===== src/rtl/seg_bcd_conv.sv =====
`default_nettype none
// ============================================================================
// Module      : seg_bcd_conv
// Description : Sequential 32-bit binary to 8-digit packed BCD converter.
//               Uses one double-dabble step per clock (32 steps). Operands
//               above 99_999_999 skip the conversion and load a fill
//               pattern instead.
// Option      : SEG_BCD_SATURATE_EN - when defined, overflow loads
//               0x99999999 instead of the ERR_DIGIT error pattern.
// Revision    : 1.0 - initial release
// ============================================================================
module seg_bcd_conv #(
   parameter logic [3:0] ERR_DIGIT = 4'hE
) (
   input  logic        CLK,
   input  logic        rst_n,
   input  logic        start,
   input  logic [31:0] bin,
   output logic        busy,
   output logic        done,
   output logic        ovf,
   output logic [31:0] bcd
);

   typedef enum logic [1:0] {
      S_IDLE  = 2'd0,
      S_SHIFT = 2'd1,
      S_DONE  = 2'd2
   } state_t;

   localparam logic [31:0] c_OVF_LIMIT = 32'd99_999_999;
   localparam logic [5:0]  c_LAST_STEP = 6'd31;
`ifdef SEG_BCD_SATURATE_EN
   localparam logic [31:0] c_OVF_PATTERN = 32'h9999_9999;
`else
   localparam logic [31:0] c_OVF_PATTERN = {8{ERR_DIGIT}};
`endif

   state_t      r_state;
   state_t      w_state_nxt;
   logic [5:0]  r_cnt;
   logic [63:0] r_shreg;     // {scratch BCD, operand}
   logic        r_ovf;
   logic [31:0] r_bcd;

   logic        w_accept;
   logic        w_in_ovf;
   logic [63:0] w_adj;
   logic [63:0] w_step;

   assign w_in_ovf = (bin > c_OVF_LIMIT);
   assign w_accept = (r_state == S_IDLE) && start;

   // Add-3 correction on every scratch digit that would overflow a decimal digit when doubled
   for (genvar gi = 0; gi < 8; gi++) begin : g_adj
      assign w_adj[32+4*gi +: 4] = (r_shreg[32+4*gi +: 4] >= 4'd5) ?
                                   (r_shreg[32+4*gi +: 4] + 4'd3) :
                                    r_shreg[32+4*gi +: 4];
   end
   assign w_adj[31:0] = r_shreg[31:0];
   assign w_step      = w_adj << 1;

   // State register
   always_ff @(posedge CLK or negedge rst_n) begin
      if (!rst_n) begin
         r_state <= S_IDLE;
      end else begin
         r_state <= w_state_nxt;
      end
   end

   // Next-state decode and status outputs
   always_comb begin
      w_state_nxt = r_state;
      busy        = 1'b0;
      done        = 1'b0;
      case (r_state)
         S_IDLE: begin
            if (start) begin
               w_state_nxt = w_in_ovf ? S_DONE : S_SHIFT;
            end
         end
         S_SHIFT: begin
            busy = 1'b1;
            if (r_cnt == c_LAST_STEP) begin
               w_state_nxt = S_DONE;
            end
         end
         S_DONE: begin
            busy        = 1'b1;
            done        = 1'b1;
            w_state_nxt = S_IDLE;
         end
         default: begin
            w_state_nxt = S_IDLE;
         end
      endcase
   end

   // Datapath: operand capture, shift steps, and result load on entry to DONE so bcd is valid alongside done
   always_ff @(posedge CLK or negedge rst_n) begin
      if (!rst_n) begin
         r_shreg <= 64'd0;
         r_cnt   <= 6'd0;
         r_ovf   <= 1'b0;
         r_bcd   <= 32'd0;
      end else if (w_accept) begin
         r_shreg <= {32'd0, bin};
         r_cnt   <= 6'd0;
         r_ovf   <= w_in_ovf;
         if (w_in_ovf) begin
            r_bcd <= c_OVF_PATTERN;
         end
      end else if (r_state == S_SHIFT) begin
         r_shreg <= w_step;
         r_cnt   <= r_cnt + 6'd1;
         if (r_cnt == c_LAST_STEP) begin
            r_bcd <= w_step[63:32];
         end
      end
   end

   assign ovf = r_ovf;
   assign bcd = r_bcd;

endmodule
`default_nettype wire

===== config.mk =====
export PLATFORM = ihp-sg13g2
export DESIGN_NAME = seg_bcd_conv
export DESIGN_NICKNAME = d
export VERILOG_FILES = /design/src/rtl/seg_bcd_conv.sv
export SDC_FILE = /design/constraint.sdc
export NUM_CORES = 1
export LEC_CHECK = 0
export BUFFER_PORTS_ARGS = -buffer_cell sg13g2_buf_4
export CAP_MARGIN = 10
export CELL_PAD_IN_SITES_DETAIL_PLACEMENT = 0
export CELL_PAD_IN_SITES_GLOBAL_PLACEMENT = 1
export CORE_AREA = 18 18 190 193
export CTS_BUF_LIST = sg13g2_buf_8
export DETAILED_ROUTE_END_ITERATION = 10
export DIE_AREA = 0 0 208 211
export HOLD_SLACK_MARGIN = 0.05
export PLACE_DENSITY = 0.73
export REMOVE_ABC_BUFFERS = 1
export SKIP_CTS_REPAIR_TIMING = 1
export SYNTH_ARGS = -nofsm -noshare
export SYNTH_HDL_FRONTEND = slang
export SYNTH_SLANG_ARGS = --single-unit

===== constraint.sdc =====
create_clock -name CLK -period 2 [get_ports CLK]
set_input_delay 0.2 -clock CLK [delete_from_list [all_inputs] [get_ports CLK]]
set_output_delay 0.2 -clock CLK [all_outputs]
set_load 0.02 [all_outputs]

==> results by stage, run 1 <==
Timing:
- The number of slew-limit violations in the final report is 0.
- Setup repair after global routing left no endpoint under its margin.
- Dividing the final minimum period by the clock period gives 77.5%.
- The final count of hold timing violations is 0.
- For this run, the top clock speed supported by timing is 645 MHz.
- Measured against its own limit, the worst slew margin works out to 79.9%.
- The final clock skew is 3.64 ps.
- The max-fanout violation count is 1.
- The actual transition at the worst max-transition pin is 503 ps.
- The setup slack of the critical path after layout is 451 ps.
- Setup violations remaining at the end of the flow were counted as 0.
- The post-route minimum period is 1550 ps.

Global routing:
- The number of global-route vias before repair was 5155.
- Entering global routing, the biggest net connects 17 pins.
- The leftover overflow at the end of global routing is 0.
- The number of antenna violations at the first check in global routing is 0.
- The total routing resource utilization after global routing is 6.74%.
- The first global-routing pass estimated 34.3 mm of wire.

Clock tree:
- In this run, CTS created clock tree buffers numbering 17.
- For this design, the sink count on the clock tree is 105.
- The buffer depth of the longest clock path is 2.
- The clock slew at the register clock pins of the worst setup and hold paths is 40 ps.
- The number of levels the H-tree was split into is 4.
- The cell at the root of the clock tree is buf_8.
- At the later pin of the worst-skew pair, clock insertion delay measures 230 ps.
- The TritonCTS clock tree is built.

Routing:
- The total number of vias is 5030.
- The routed design uses 804 microns of Metal4 wire.
- The sum of routed wire length over all layers is 21.6 mm.
- The DRC violation count after routing is 0.
- The number of nets with antenna violations after detailed routing is 0.
- The initial DRC count is 329.
- Dividing the detail-routed wire length by the instance count gives 30.0 microns.
- The detailed router put a total of 10.9 mm of wire on Metal2.
- After detailed routing, the number of vias per cell comes to 6.98.
- After detailed routing, the Metal3 layer carries 9.88 mm of wire.
- For this run, the detailed router's first-pass iteration total came to 4.

Floorplan:
- Measured along the x axis, the die boundary spans 208 microns.
- 70 I/O pins were placed.
- The floorplan row count is 46.
- Once the floorplan was initialized, standard cells occupied 34.1% of the core.
- The flow inserted 0 tap cells.
- The full die area is 43900 sq um.
- In this run the vertical extent of the chip is 211 microns.
- The total area inside the core boundary comes to 29800 sq um.

Power and ir drop:
- The peak supply drop is 6780 uV.
- In this run the static leakage power is 1.20 uW.
- Power spread over the standard cell area amounts to 379 nW/um^2.

Synthesis:
- The number of distinct standard cells referenced by the synthesized netlist is 29.
- The count of yosys warnings during synthesis is 1.
- The most frequently used flop master after synthesis is dfrbpq_1.
- After technology mapping, the gate count stands at 596.
- Yosys instantiated no cell more often than dfrbpq_1.
- Summed over its instances, the top area cell type makes up 50.7% of the synthesized netlist area.
- The synthesized area per cell is 17.0 sq um.
- The total of flip-flops plus latches after synthesis is 105.
- Sorting the synthesized cells by area gives the leading types as dfrbpq_1, a22oi_1, o21ai_1.
- Counting instances in the post-synthesis netlist gives the leading cell types as dfrbpq_1, a22oi_1, o21ai_1.
- The library cell with the largest summed area after synthesis is dfrbpq_1.
- The cell area that synthesis handed to floorplanning was 10200 sq um.
- The sequential cell area fraction in the yosys report is 50.7%.

Finish:
- The total inserted antenna cells is 0.
- The fraction of layout cells with a size suffix above 1 is 13.9%.
- After the last flow step, the layout net total stands at 751.
- The final-layout fill cell count is 1842.
- Compared with the post-synthesis result, the final layout area differs by 14.6%.
- The final instance count without filler cells is 721.

Worst setup path:
- The critical path in this run is classified as flop to flop.
- The largest fanout on the critical path is 8.
- At the worst endpoint, the arrival time is 1660 ps.
- The setup slack of the most critical reg-to-reg path is 450 ps.
- For the worst setup path, the data required time is 2110 ps.
- The startpoint class of the critical path is a flop.
- The worst setup path is captured at a flop.

Placement:
- Including well taps, the total number of placed cells is 697.
- Buffers placed on the I/O ports in this run total 69.
- Before CTS, the worst setup slack after placement is 483 ps.
- The final weighted congestion of routability-driven global placement is 0.515.
- The HPWL after detailed placement is 16.4 mm.

Status:
- The checks that failed: max-fanout violations.
- The flow ran to the end, but the final reports show violations.

Hold path:
- The path category of the worst min-delay check is input port to flop.

Run:
- Max-cap violations in this run came to 0.
layout by cell type, fill, tap and decap left out:
cell type,count
a221oi_1,24
inv_1,47
xnor2_1,8
a22oi_1,89
nand2b_1,5
buf_4,70
buf_1,85
buf_2,9
xor2_1,2
nor2b_1,13
and3_1,1
nor2_1,34
dfrbpq_1,105
nor4_1,34
nor3_1,18
nand2_1,19
mux2_1,17
a21o_1,16
buf_8,19
nand4_1,3
or2_1,2
or4_1,2
a21oi_1,11
and4_1,3
nand2b_2,1
nand3_1,2
o21ai_1,81
nor4_2,1
report_power, final:
| group | total (uW) | switching (uW) | internal, uW |
|---|---|---|---|
| sequential | 2980 | 65.9 | 2920 |
| combinational | 272 | 153 | 118 |
| clock | 1160 | 528 | 631 |
| total | 4410 | 747 | 3670 |
through the flow:
stage | utilization [%] | cell area (sq um) | TNS (ps) | total power, uW | hold WS [ps]
after floorplan | - | 9440 | -32540 | 3120 | 278
after global placement | 37.6 | 11200 | 0 | 3270 | 296
after detailed placement | 37.6 | 11200 | 0 | 3280 | 299
after CTS | 39.1 | 11600 | 0 | 4440 | 144
after global routing | 39.1 | 11600 | 0 | 4550 | 152
final | 39.1 | 11600 | 0 | 4410 | 161
cell families (layout without fill, tap and decap cells):
kind of cell | count (synthesis) | after routing | synth area share [%]
flip-flops | 105 | 105 | 50.7
AO/OA/AOI/OAI | 221 | 221 | 23.2
buffers and inverters | 105 | 230 | 9.18
AND/OR/NAND/NOR | 138 | 138 | 12.5
XOR/XNOR | 10 | 10 | 1.43
multiplexers | 17 | 17 | 3.04
critical path, cell delays in order, from the launching register on:
cell      delay, ps
dfrbpq_1        180
buf_1           150
buf_1           210
buf_1           220
buf_1           170
buf_1           170
buf_1           210
o21ai_1         110
worst paths after layout:
path                                         from                      to  cells past startpoint
setup / recovery           r_state[0]$_DFFE_PN0P_  r_shreg[5]$_DFFE_PN0P_                      7
hold / removal                             bin[0]  r_shreg[0]$_DFFE_PN0P_                      3
setup reg to reg           r_state[0]$_DFFE_PN0P_  r_shreg[5]$_DFFE_PN0P_                      7
hold reg to reg            r_shreg[0]$_DFFE_PN0P_  r_shreg[0]$_DFFE_PN0P_                      2
max in group asynchronous                   rst_n      bcd[0]$_DFFE_PN0P_                      4
min in group asynchronous                   rst_n    r_cnt[4]$_DFFE_PN0P_                      2
layer usage:
metal	global-route usage [%]	part of all wire (%)	vias to the layer above
Metal1	-	-	2546
Metal2	16.2	51	2374
Metal3	11.1	46	110
Metal4	0.149	3.7	0
Metal5	0	0	-
area by class of cell:
type | instances | area [sq um] | area share, %
clock inverters | 7 | 38.1 | 0.327
multi-input cells | 386 | 4080 | 35.0
clock buffers | 17 | 401 | 3.44
inverters | 40 | 218 | 1.87
repair buffers | 166 | 1760 | 15.1
flip-flops and latches | 105 | 5140 | 44.2
flip-flops by register name (all words and copies together) (netlist names):
| name | flops |
|---|---|
| r_state | 2 |
| ovf | 1 |
| r_shreg | 64 |
| bcd | 32 |
| r_cnt | 6 |
Power figures use the tool's default switching activity.
==> inputs of run 2 (changes only) <==
==> constraint.sdc (replaced) <==
create_clock -name CLK -period 1.5 [get_ports CLK]
set_input_delay 0.15 -clock CLK [delete_from_list [all_inputs] [get_ports CLK]]
set_output_delay 0.15 -clock CLK [all_outputs]
set_load 0.02 [all_outputs]
==> results by stage, run 2 (synthesized netlist as in run 1, its figures left out) <==
Routing:
- The total number of vias was 5083 (+1.1%).
- The first-pass iteration count of the detailed router came to 4 (unchanged).
- The number of nets with antenna violations after detailed routing is 0 (unchanged).
- The initial DRC count came to 287 (-13%).
- The ratio of routed vias to standard cells is 6.99 (+0.22%).
- The routed length per instance is 29.5 microns (-1.5%).
- The DRC violation count after routing is 0 (unchanged).
- The sum of routed wire length over all layers is 21.4 mm (-0.73%).

Worst setup path:
- The category of cells accounting for the largest share of critical-path delay is simple AND/OR/NAND/NOR gates.
- The cell with the largest stage delay on the worst path is dfrbpq_1.
- The setup slack of the most critical reg-to-reg path was 140 ps (-310 ps).
- The element type at the critical path end is a flop.
- The worst path buffer plus inverter count came to 2 (-4).
- STA classifies the critical path startpoint as a flop.
- By startpoint and endpoint, the worst setup path is classified as flop to flop.
- Traced cell by cell, the critical path runs through nand2b_1 -> nor4_2 -> buf_4 -> buf_1 -> nor4_1 -> a221oi_1.
- The arrival time reported for the critical path endpoint is 1440 ps (-220 ps).
- The required arrival time at the worst endpoint came to 1580 ps (-530 ps).
- The cell depth of the worst flop-to-flop path is 6 (-1).
- The startpoint identified for the worst register-to-register timing path is r_state[0]$_DFFE_PN0P_.
- The endpoint identified for the worst register-to-register timing path is bcd[10]$_DFFE_PN0P_.
- The largest fanout on the critical path is 8 (unchanged).
- The largest stage delay on the critical path is 250 ps (+30 ps).

Finish:
- The library cell used most frequently in the layout, excluding fill and tap cells, is dfrbpq_1.
- The most flop-heavy register is r_shreg.
- The final-layout fill cell count is 1878 (+2.0%).
- The total inserted antenna cells is 0 (unchanged).
- The register area was 5140 sq um (unchanged).
- The footprint of the multi-input gates is 4080 sq um (unchanged).
- The number of flip-flops under the largest register name is 64 (unchanged).
- The top cell types in the final layout, fill and taps aside, are dfrbpq_1, a22oi_1, buf_1, o21ai_1, buf_4.
- The final instance count without filler cells is 727 (+0.83%).
- The post-route standard cell area excluding fillers is 11700 sq um (+0.83%).
- The count of nets after finishing was 757 (+0.80%).
- The fraction of layout cells with a size suffix above 1 is 14.4% (+0.57 points).
- From synthesis to final layout, the design area changed by 15.6%.

Floorplan:
- The die width came to 208 microns (unchanged).
- The initial core utilization was 34.1% (unchanged).
- The standard cell core area is 29800 sq um (unchanged).
- The die span in y was 211 microns (unchanged).
- The number of I/O pins is 70 (unchanged).
- The floorplan row count is 46 (unchanged).
- The full die area is 43900 sq um (unchanged).
- The well tap count is 0 (unchanged).

Run:
- The max-cap check violation count is 0 (unchanged).

Placement:
- The cell area after placement is 11300 sq um (+0.86%).
- The pre-CTS setup slack was 137 ps (-346 ps).
- The final weighted congestion of routability-driven global placement was 0.520 (+0.93%).
- The total placed cells including tap cells is 703 (+0.86%).
- The detailed placement HPWL is 16.8 mm (+2.2%).
- The count of input and output buffers is 69 (unchanged).

Timing:
- The final count of hold timing violations is 0 (unchanged).
- The part of the cycle the worst path needs is 90.5% (+13 points).
- The setup slack of the critical path after layout is 143 ps (-307 ps).
- The worst slew margin relative to its limit is 87.2% (+7.3 points).
- The final worst hold slack is 116 ps (-44.3 ps).
- The top achievable clock speed is 737 MHz (+14%).
- The actual transition at the worst max-transition pin is 321 ps (-182 ps).
- The post-route minimum period is 1360 ps (-193 ps).
- The max-fanout violation count is 1 (unchanged).
- Setup repair after global routing left no endpoint under its margin.
- The final setup violation count came to 0 (unchanged).
- The final clock skew came to 7.20 ps (+3.56 ps).
- The number of slew-limit violations in the final report was 0 (unchanged).

Clock tree:
- The cell at the root of the clock tree is buf_8.
- The TritonCTS clock tree is built.
- The buffer depth of the longest clock path is 2 (unchanged).
- The clock sink total came to 105 (unchanged).
- The clock slew at the register clock pins of the worst setup and hold paths was 30 ps (about the same).
- The clock network latency to the later pin of the worst-skew pair is 240 ps (about the same).
- The clock buffer count from CTS is 17 (unchanged).
- The number of levels the H-tree was split into was 4 (unchanged).

Status:
- The run finished, with violations left.
- The final reports fail on max-fanout violations.

Power and ir drop:
- The static leakage is 1.18 uW (-1.1%).
- The overall power was 5890 uW (+33%).
- The peak supply drop is 5630 uV (-17%).
- The cell area power density is 502 nW/um^2 (+32%).

Global routing:
- The global-route wire length before repair came to 34.3 mm (about the same).
- The number of antenna violations at the first check in global routing is 0 (unchanged).
- The maximum number of pins on one net before global-route repair came to 17 (unchanged).
- The total routing resource utilization after global routing is 6.66% (-0.078 points).
- The leftover overflow at the end of global routing is 0 (unchanged).
- The number of global-route vias before repair is 5194 (+0.76%).

Hold path:
- The endpoint of the worst hold-timing path is r_shreg[0]$_DFFE_PN0P_.
- The startpoint of the most critical hold path is bin[0].
- The path class of the tightest hold or removal check is input port to flop.
- The hold path depth is 3 (unchanged).
-- run 2: area by class of cell --
cell class | count | area share [%]
Clock buffer | 17 | 3.42
Clock inverter | 7 | 0.325
Inverter | 40 | 1.85
Multi-Input combinational cell | 386 | 34.8
Sequential cell | 105 | 43.8
Timing Repair Buffer | 172 | 15.8
-- run 2: per-layer routing --
metal,vias up,global-route usage [%],wire length [microns]
Metal1,2560,-,-
Metal2,2401,16.6,11300
Metal3,122,10.6,9560
Metal4,0,0,547
Metal5,-,0,0
-- run 2: report_power, final --
group | switching (uW) | internal (uW)
clock | 703 | 841
combinational | 205 | 164
sequential | 89.4 | 3890
-- run 2: worst max-delay path by stage --
stage / start / endpoint / slack (ps) / depth (start not counted)
after CTS: r_state[0]$_DFFE_PN0P_ / bcd[10]$_DFFE_PN0P_ / 150 / 6
final: r_state[0]$_DFFE_PN0P_ / bcd[10]$_DFFE_PN0P_ / 140 / 6
after global routing: r_cnt[0]$_DFFE_PN0P_ / bcd[6]$_DFFE_PN0P_ / 10 / 7
after floorplan: r_state[0]$_DFFE_PN0P_ / bcd[10]$_DFFE_PN0P_ / -1500 / 4
after detailed placement: r_state[0]$_DFFE_PN0P_ / bcd[10]$_DFFE_PN0P_ / 140 / 6
after global placement: bin[21] / bcd[3]$_DFFE_PN0P_ / 210 / 6
-- run 2: per-stage QoR --
stage / setup TNS [ps] / util [%]
after floorplan: -72420 / -
after global placement: 0 / 37.9
after detailed placement: 0 / 37.9
after CTS: 0 / 39.4
after global routing: 0 / 39.4
final: 0 / 39.4
-- run 2: worst min-delay path: cells and delay by family --
family,cells,cell delay [ps]
compound gates,1,70
buf+inv,2,90
==> inputs of run 3 (changes only) <==
--- a/config.mk
+++ b/config.mk
@@ -9,12 +9,12 @@
 export CAP_MARGIN = 10
 export CELL_PAD_IN_SITES_DETAIL_PLACEMENT = 0
 export CELL_PAD_IN_SITES_GLOBAL_PLACEMENT = 1
-export CORE_AREA = 18 18 190 193
+export CORE_AREA = 17 17 209 212
 export CTS_BUF_LIST = sg13g2_buf_8
 export DETAILED_ROUTE_END_ITERATION = 10
-export DIE_AREA = 0 0 208 211
+export DIE_AREA = 0 0 226 229
 export HOLD_SLACK_MARGIN = 0.05
-export PLACE_DENSITY = 0.73
+export PLACE_DENSITY = 0.62
 export REMOVE_ABC_BUFFERS = 1
 export SKIP_CTS_REPAIR_TIMING = 1
 export SYNTH_ARGS = -nofsm -noshare
==> results by stage, run 3 (synthesized netlist as in run 1, its figures left out) <==
Status:
- The run finished, with violations left.
- The final reports fail on max-fanout violations.

Timing:
- The final setup violation count is 0 (unchanged).
- The max-fanout violation count is 1 (unchanged).
- The final count of hold timing violations was 0 (unchanged).
- The worst slew margin relative to its limit is 89.8% (+2.6 points).
- The actual transition at the worst max-transition pin came to 256 ps (-64.6 ps).
- The post-route minimum period is 1310 ps (-46.4 ps).
- The number of slew-limit violations in the final report is 0 (unchanged).
- The top achievable clock speed came to 763 MHz (+3.5%).
- The part of the cycle the worst path needs is 87.4% (-3.1 points).
- The final setup TNS is 0 ps (unchanged).
- The final clock skew is 3.79 ps (-3.41 ps).
- The final worst hold slack is 109 ps (-7.88 ps).
- Setup repair after global routing left no endpoint under its margin.

Clock tree:
- The clock slew at the register clock pins of the worst setup and hold paths was 30 ps (about the same).
- The clock network latency to the later pin of the worst-skew pair is 240 ps (about the same).
- The clock sink total is 105 (unchanged).
- The number of levels the H-tree was split into came to 4 (unchanged).
- The buffer depth of the longest clock path was 2 (unchanged).
- CTS placed an instance of buf_8 at the clock tree root.
- The clock buffer count from CTS was 17 (unchanged).
- TritonCTS built the clock tree.

Floorplan:
- The standard cell core area is 36900 sq um (+24%).
- The well tap count came to 0 (unchanged).
- The number of I/O pins came to 70 (unchanged).
- The die span in y is 229 microns (+8.5%).
- The floorplan row count is 51 (+11%).
- The die width is 226 microns (+8.7%).
- The full die area is 51800 sq um (+18%).
- The initial core utilization was 27.5% (-6.6 points).

Worst setup path:
- The source of the critical timing path is r_cnt[0]$_DFFE_PN0P_.
- The largest fanout on the critical path came to 8 (unchanged).
- The largest stage delay on the critical path is 230 ps (-20 ps).
- The critical path start-end classification is flop to flop.
- The element type at the critical path end is a flop.
- Traced cell by cell, the critical path runs through nand2_1 -> nor4_2 -> buf_8 -> buf_2 -> buf_2 -> nor4_1 -> a221oi_1.
- The cell depth of the worst flop-to-flop path is 7 (+1).
- The startpoint class of the critical path is a flop.
- The endpoint identified for the worst register-to-register timing path is bcd[15]$_DFFE_PN0P_.
- The setup slack of the most critical reg-to-reg path came to 190 ps (+50 ps).
- The arrival time reported for the critical path endpoint is 1400 ps (-40 ps).
- The cell with the largest stage delay on the worst path is dfrbpq_1.
- The startpoint identified for the worst register-to-register timing path is r_cnt[0]$_DFFE_PN0P_.
- The required arrival time at the worst endpoint is 1590 ps (about the same).
- The most used cell along the critical path is buf_2.

Hold path:
- The endpoint of the worst hold-timing path is r_shreg[0]$_DFFE_PN0P_.
- The startpoint of the most critical hold path is bin[0].
- The hold path depth came to 3 (unchanged).
- The path category of the worst min-delay check is input port to flop.

Finish:
- The area growth from synthesis to layout is 15.0%.
- The fraction of layout cells with a size suffix above 1 is 14.4% (-0.038 points).
- r_shreg holds more flip-flops than any other register.
- The final instance count without filler cells is 722 (-0.69%).
- The final standard cell utilization of the core is 31.6% (-7.8 points).
- The total inserted antenna cells is 0 (unchanged).
- The number of flip-flops under the largest register name came to 64 (unchanged).
- The most common cell after layout, fill and taps aside is dfrbpq_1.
- The count of nets after finishing is 752 (-0.66%).
- The library cells used most frequently in the layout, excluding fill and tap cells, are dfrbpq_1, a22oi_1, buf_1, o21ai_1, buf_4.

Placement:
- The detailed placement HPWL was 17.3 mm (+3.3%).
- The count of input and output buffers is 69 (unchanged).
- The final weighted congestion of routability-driven global placement is 0.494 (-5.0%).
- The total placed cells including tap cells is 698 (-0.71%).

Power and ir drop:
- The cell area power density was 504 nW/um^2 (+0.35%).
- The peak supply drop was 9460 uV (+68%).
- The share of power burned in combinational logic is 6.3% (about the same).
- The net switching power came to 991 uW (-0.74%).
- The sequential fraction of design power came to 67.6% (about the same).
- The share of total power consumed by net switching is 16.8% (-0.095 points).
- The internal power contribution came to 4890 uW (about the same).
- The clock share of power is 26.1% (about the same).
- The static leakage was 1.63 uW (+37%).

Routing:
- The total number of vias is 5039 (-0.87%).
- The number of nets with antenna violations after detailed routing is 0 (unchanged).
- The DRC violation count after routing is 0 (unchanged).
- The sum of routed wire length over all layers is 22.5 mm (+4.9%).
- The Metal3 wire length is 10.1 mm (+5.3%).
- The wire length on Metal2 was 12.1 mm (+7.0%).
- The initial DRC count came to 287 (unchanged).
- The routed length per instance is 31.2 microns (+5.6%).
- The total Metal4 wirelength after detailed routing was 299 microns (-45%).
- The ratio of routed vias to standard cells is 6.98 (-0.18%).
- The first-pass iteration count of the detailed router is 5 (+1).

Global routing:
- The number of antenna violations at the first check in global routing is 0 (unchanged).
- The maximum number of pins on one net before global-route repair is 17 (unchanged).
- The global-route wire length before repair is 35.0 mm (+2.0%).
- The leftover overflow at the end of global routing is 0 (unchanged).
- The total routing resource utilization after global routing came to 5.83% (-0.83 points).
- The number of global-route vias before repair is 5214 (+0.39%).

Run:
- The max-cap check violation count is 0 (unchanged).
==> run 3: final cells by class <==
class                   instances  area [sq um]
inverters                      40           218
fillers                      2467         25200
flip-flops and latches        105          5140
clock inverters                 7          38.1
multi-input cells             386          4080
repair buffers                167          1800
clock buffers                  17           401
==> run 3: routing by layer <==
layer   GRT usage, %  vias up  part of all wire [%]
Metal1             -     2543                     -
Metal2          14.7     2416                    54
Metal3          9.22       80                    45
Metal4             0        0                   1.3
Metal5             0        -                     0
==> run 3: critical path: cells and delay by family, from the launching register on <==
family                 cells  cell delay (ps)
AO/OA/AOI/OAI              1              160
buffers and inverters      3              370
flip-flops                 1              230
AND/OR/NAND/NOR            3              410
==> run 3: power by group through the flow <==
stage / clock network (uW) / registers [uW] / logic, uW
floorplan: 0 / 4000 / 165
detailed placement: 0 / 4010 / 372
CTS: 1560 / 3980 / 373
global route: 1670 / 3990 / 416
finish: 1530 / 3980 / 372
global placement: 0 / 4010 / 364
==> run 3: worst max-delay path by stage <==
stage               cells after the start             endpoint
finish                                  7  bcd[15]$_DFFE_PN0P_
global route                            5                 busy
CTS                                     5                 busy
detailed placement                      6  bcd[15]$_DFFE_PN0P_
global placement                        7  bcd[17]$_DFFE_PN0P_
floorplan                               4  bcd[10]$_DFFE_PN0P_
==> run 3: stage by stage <==
step / total power (uW) / setup slack (ps) / area [sq um]
after floorplan: 4160 / -1500 / 9440
after global placement: 4370 / 184 / 11200
after detailed placement: 4380 / 188 / 11200
after CTS: 5910 / 178 / 11700
after global routing: 6070 / 98.6 / 11700
final: 5880 / 189 / 11700
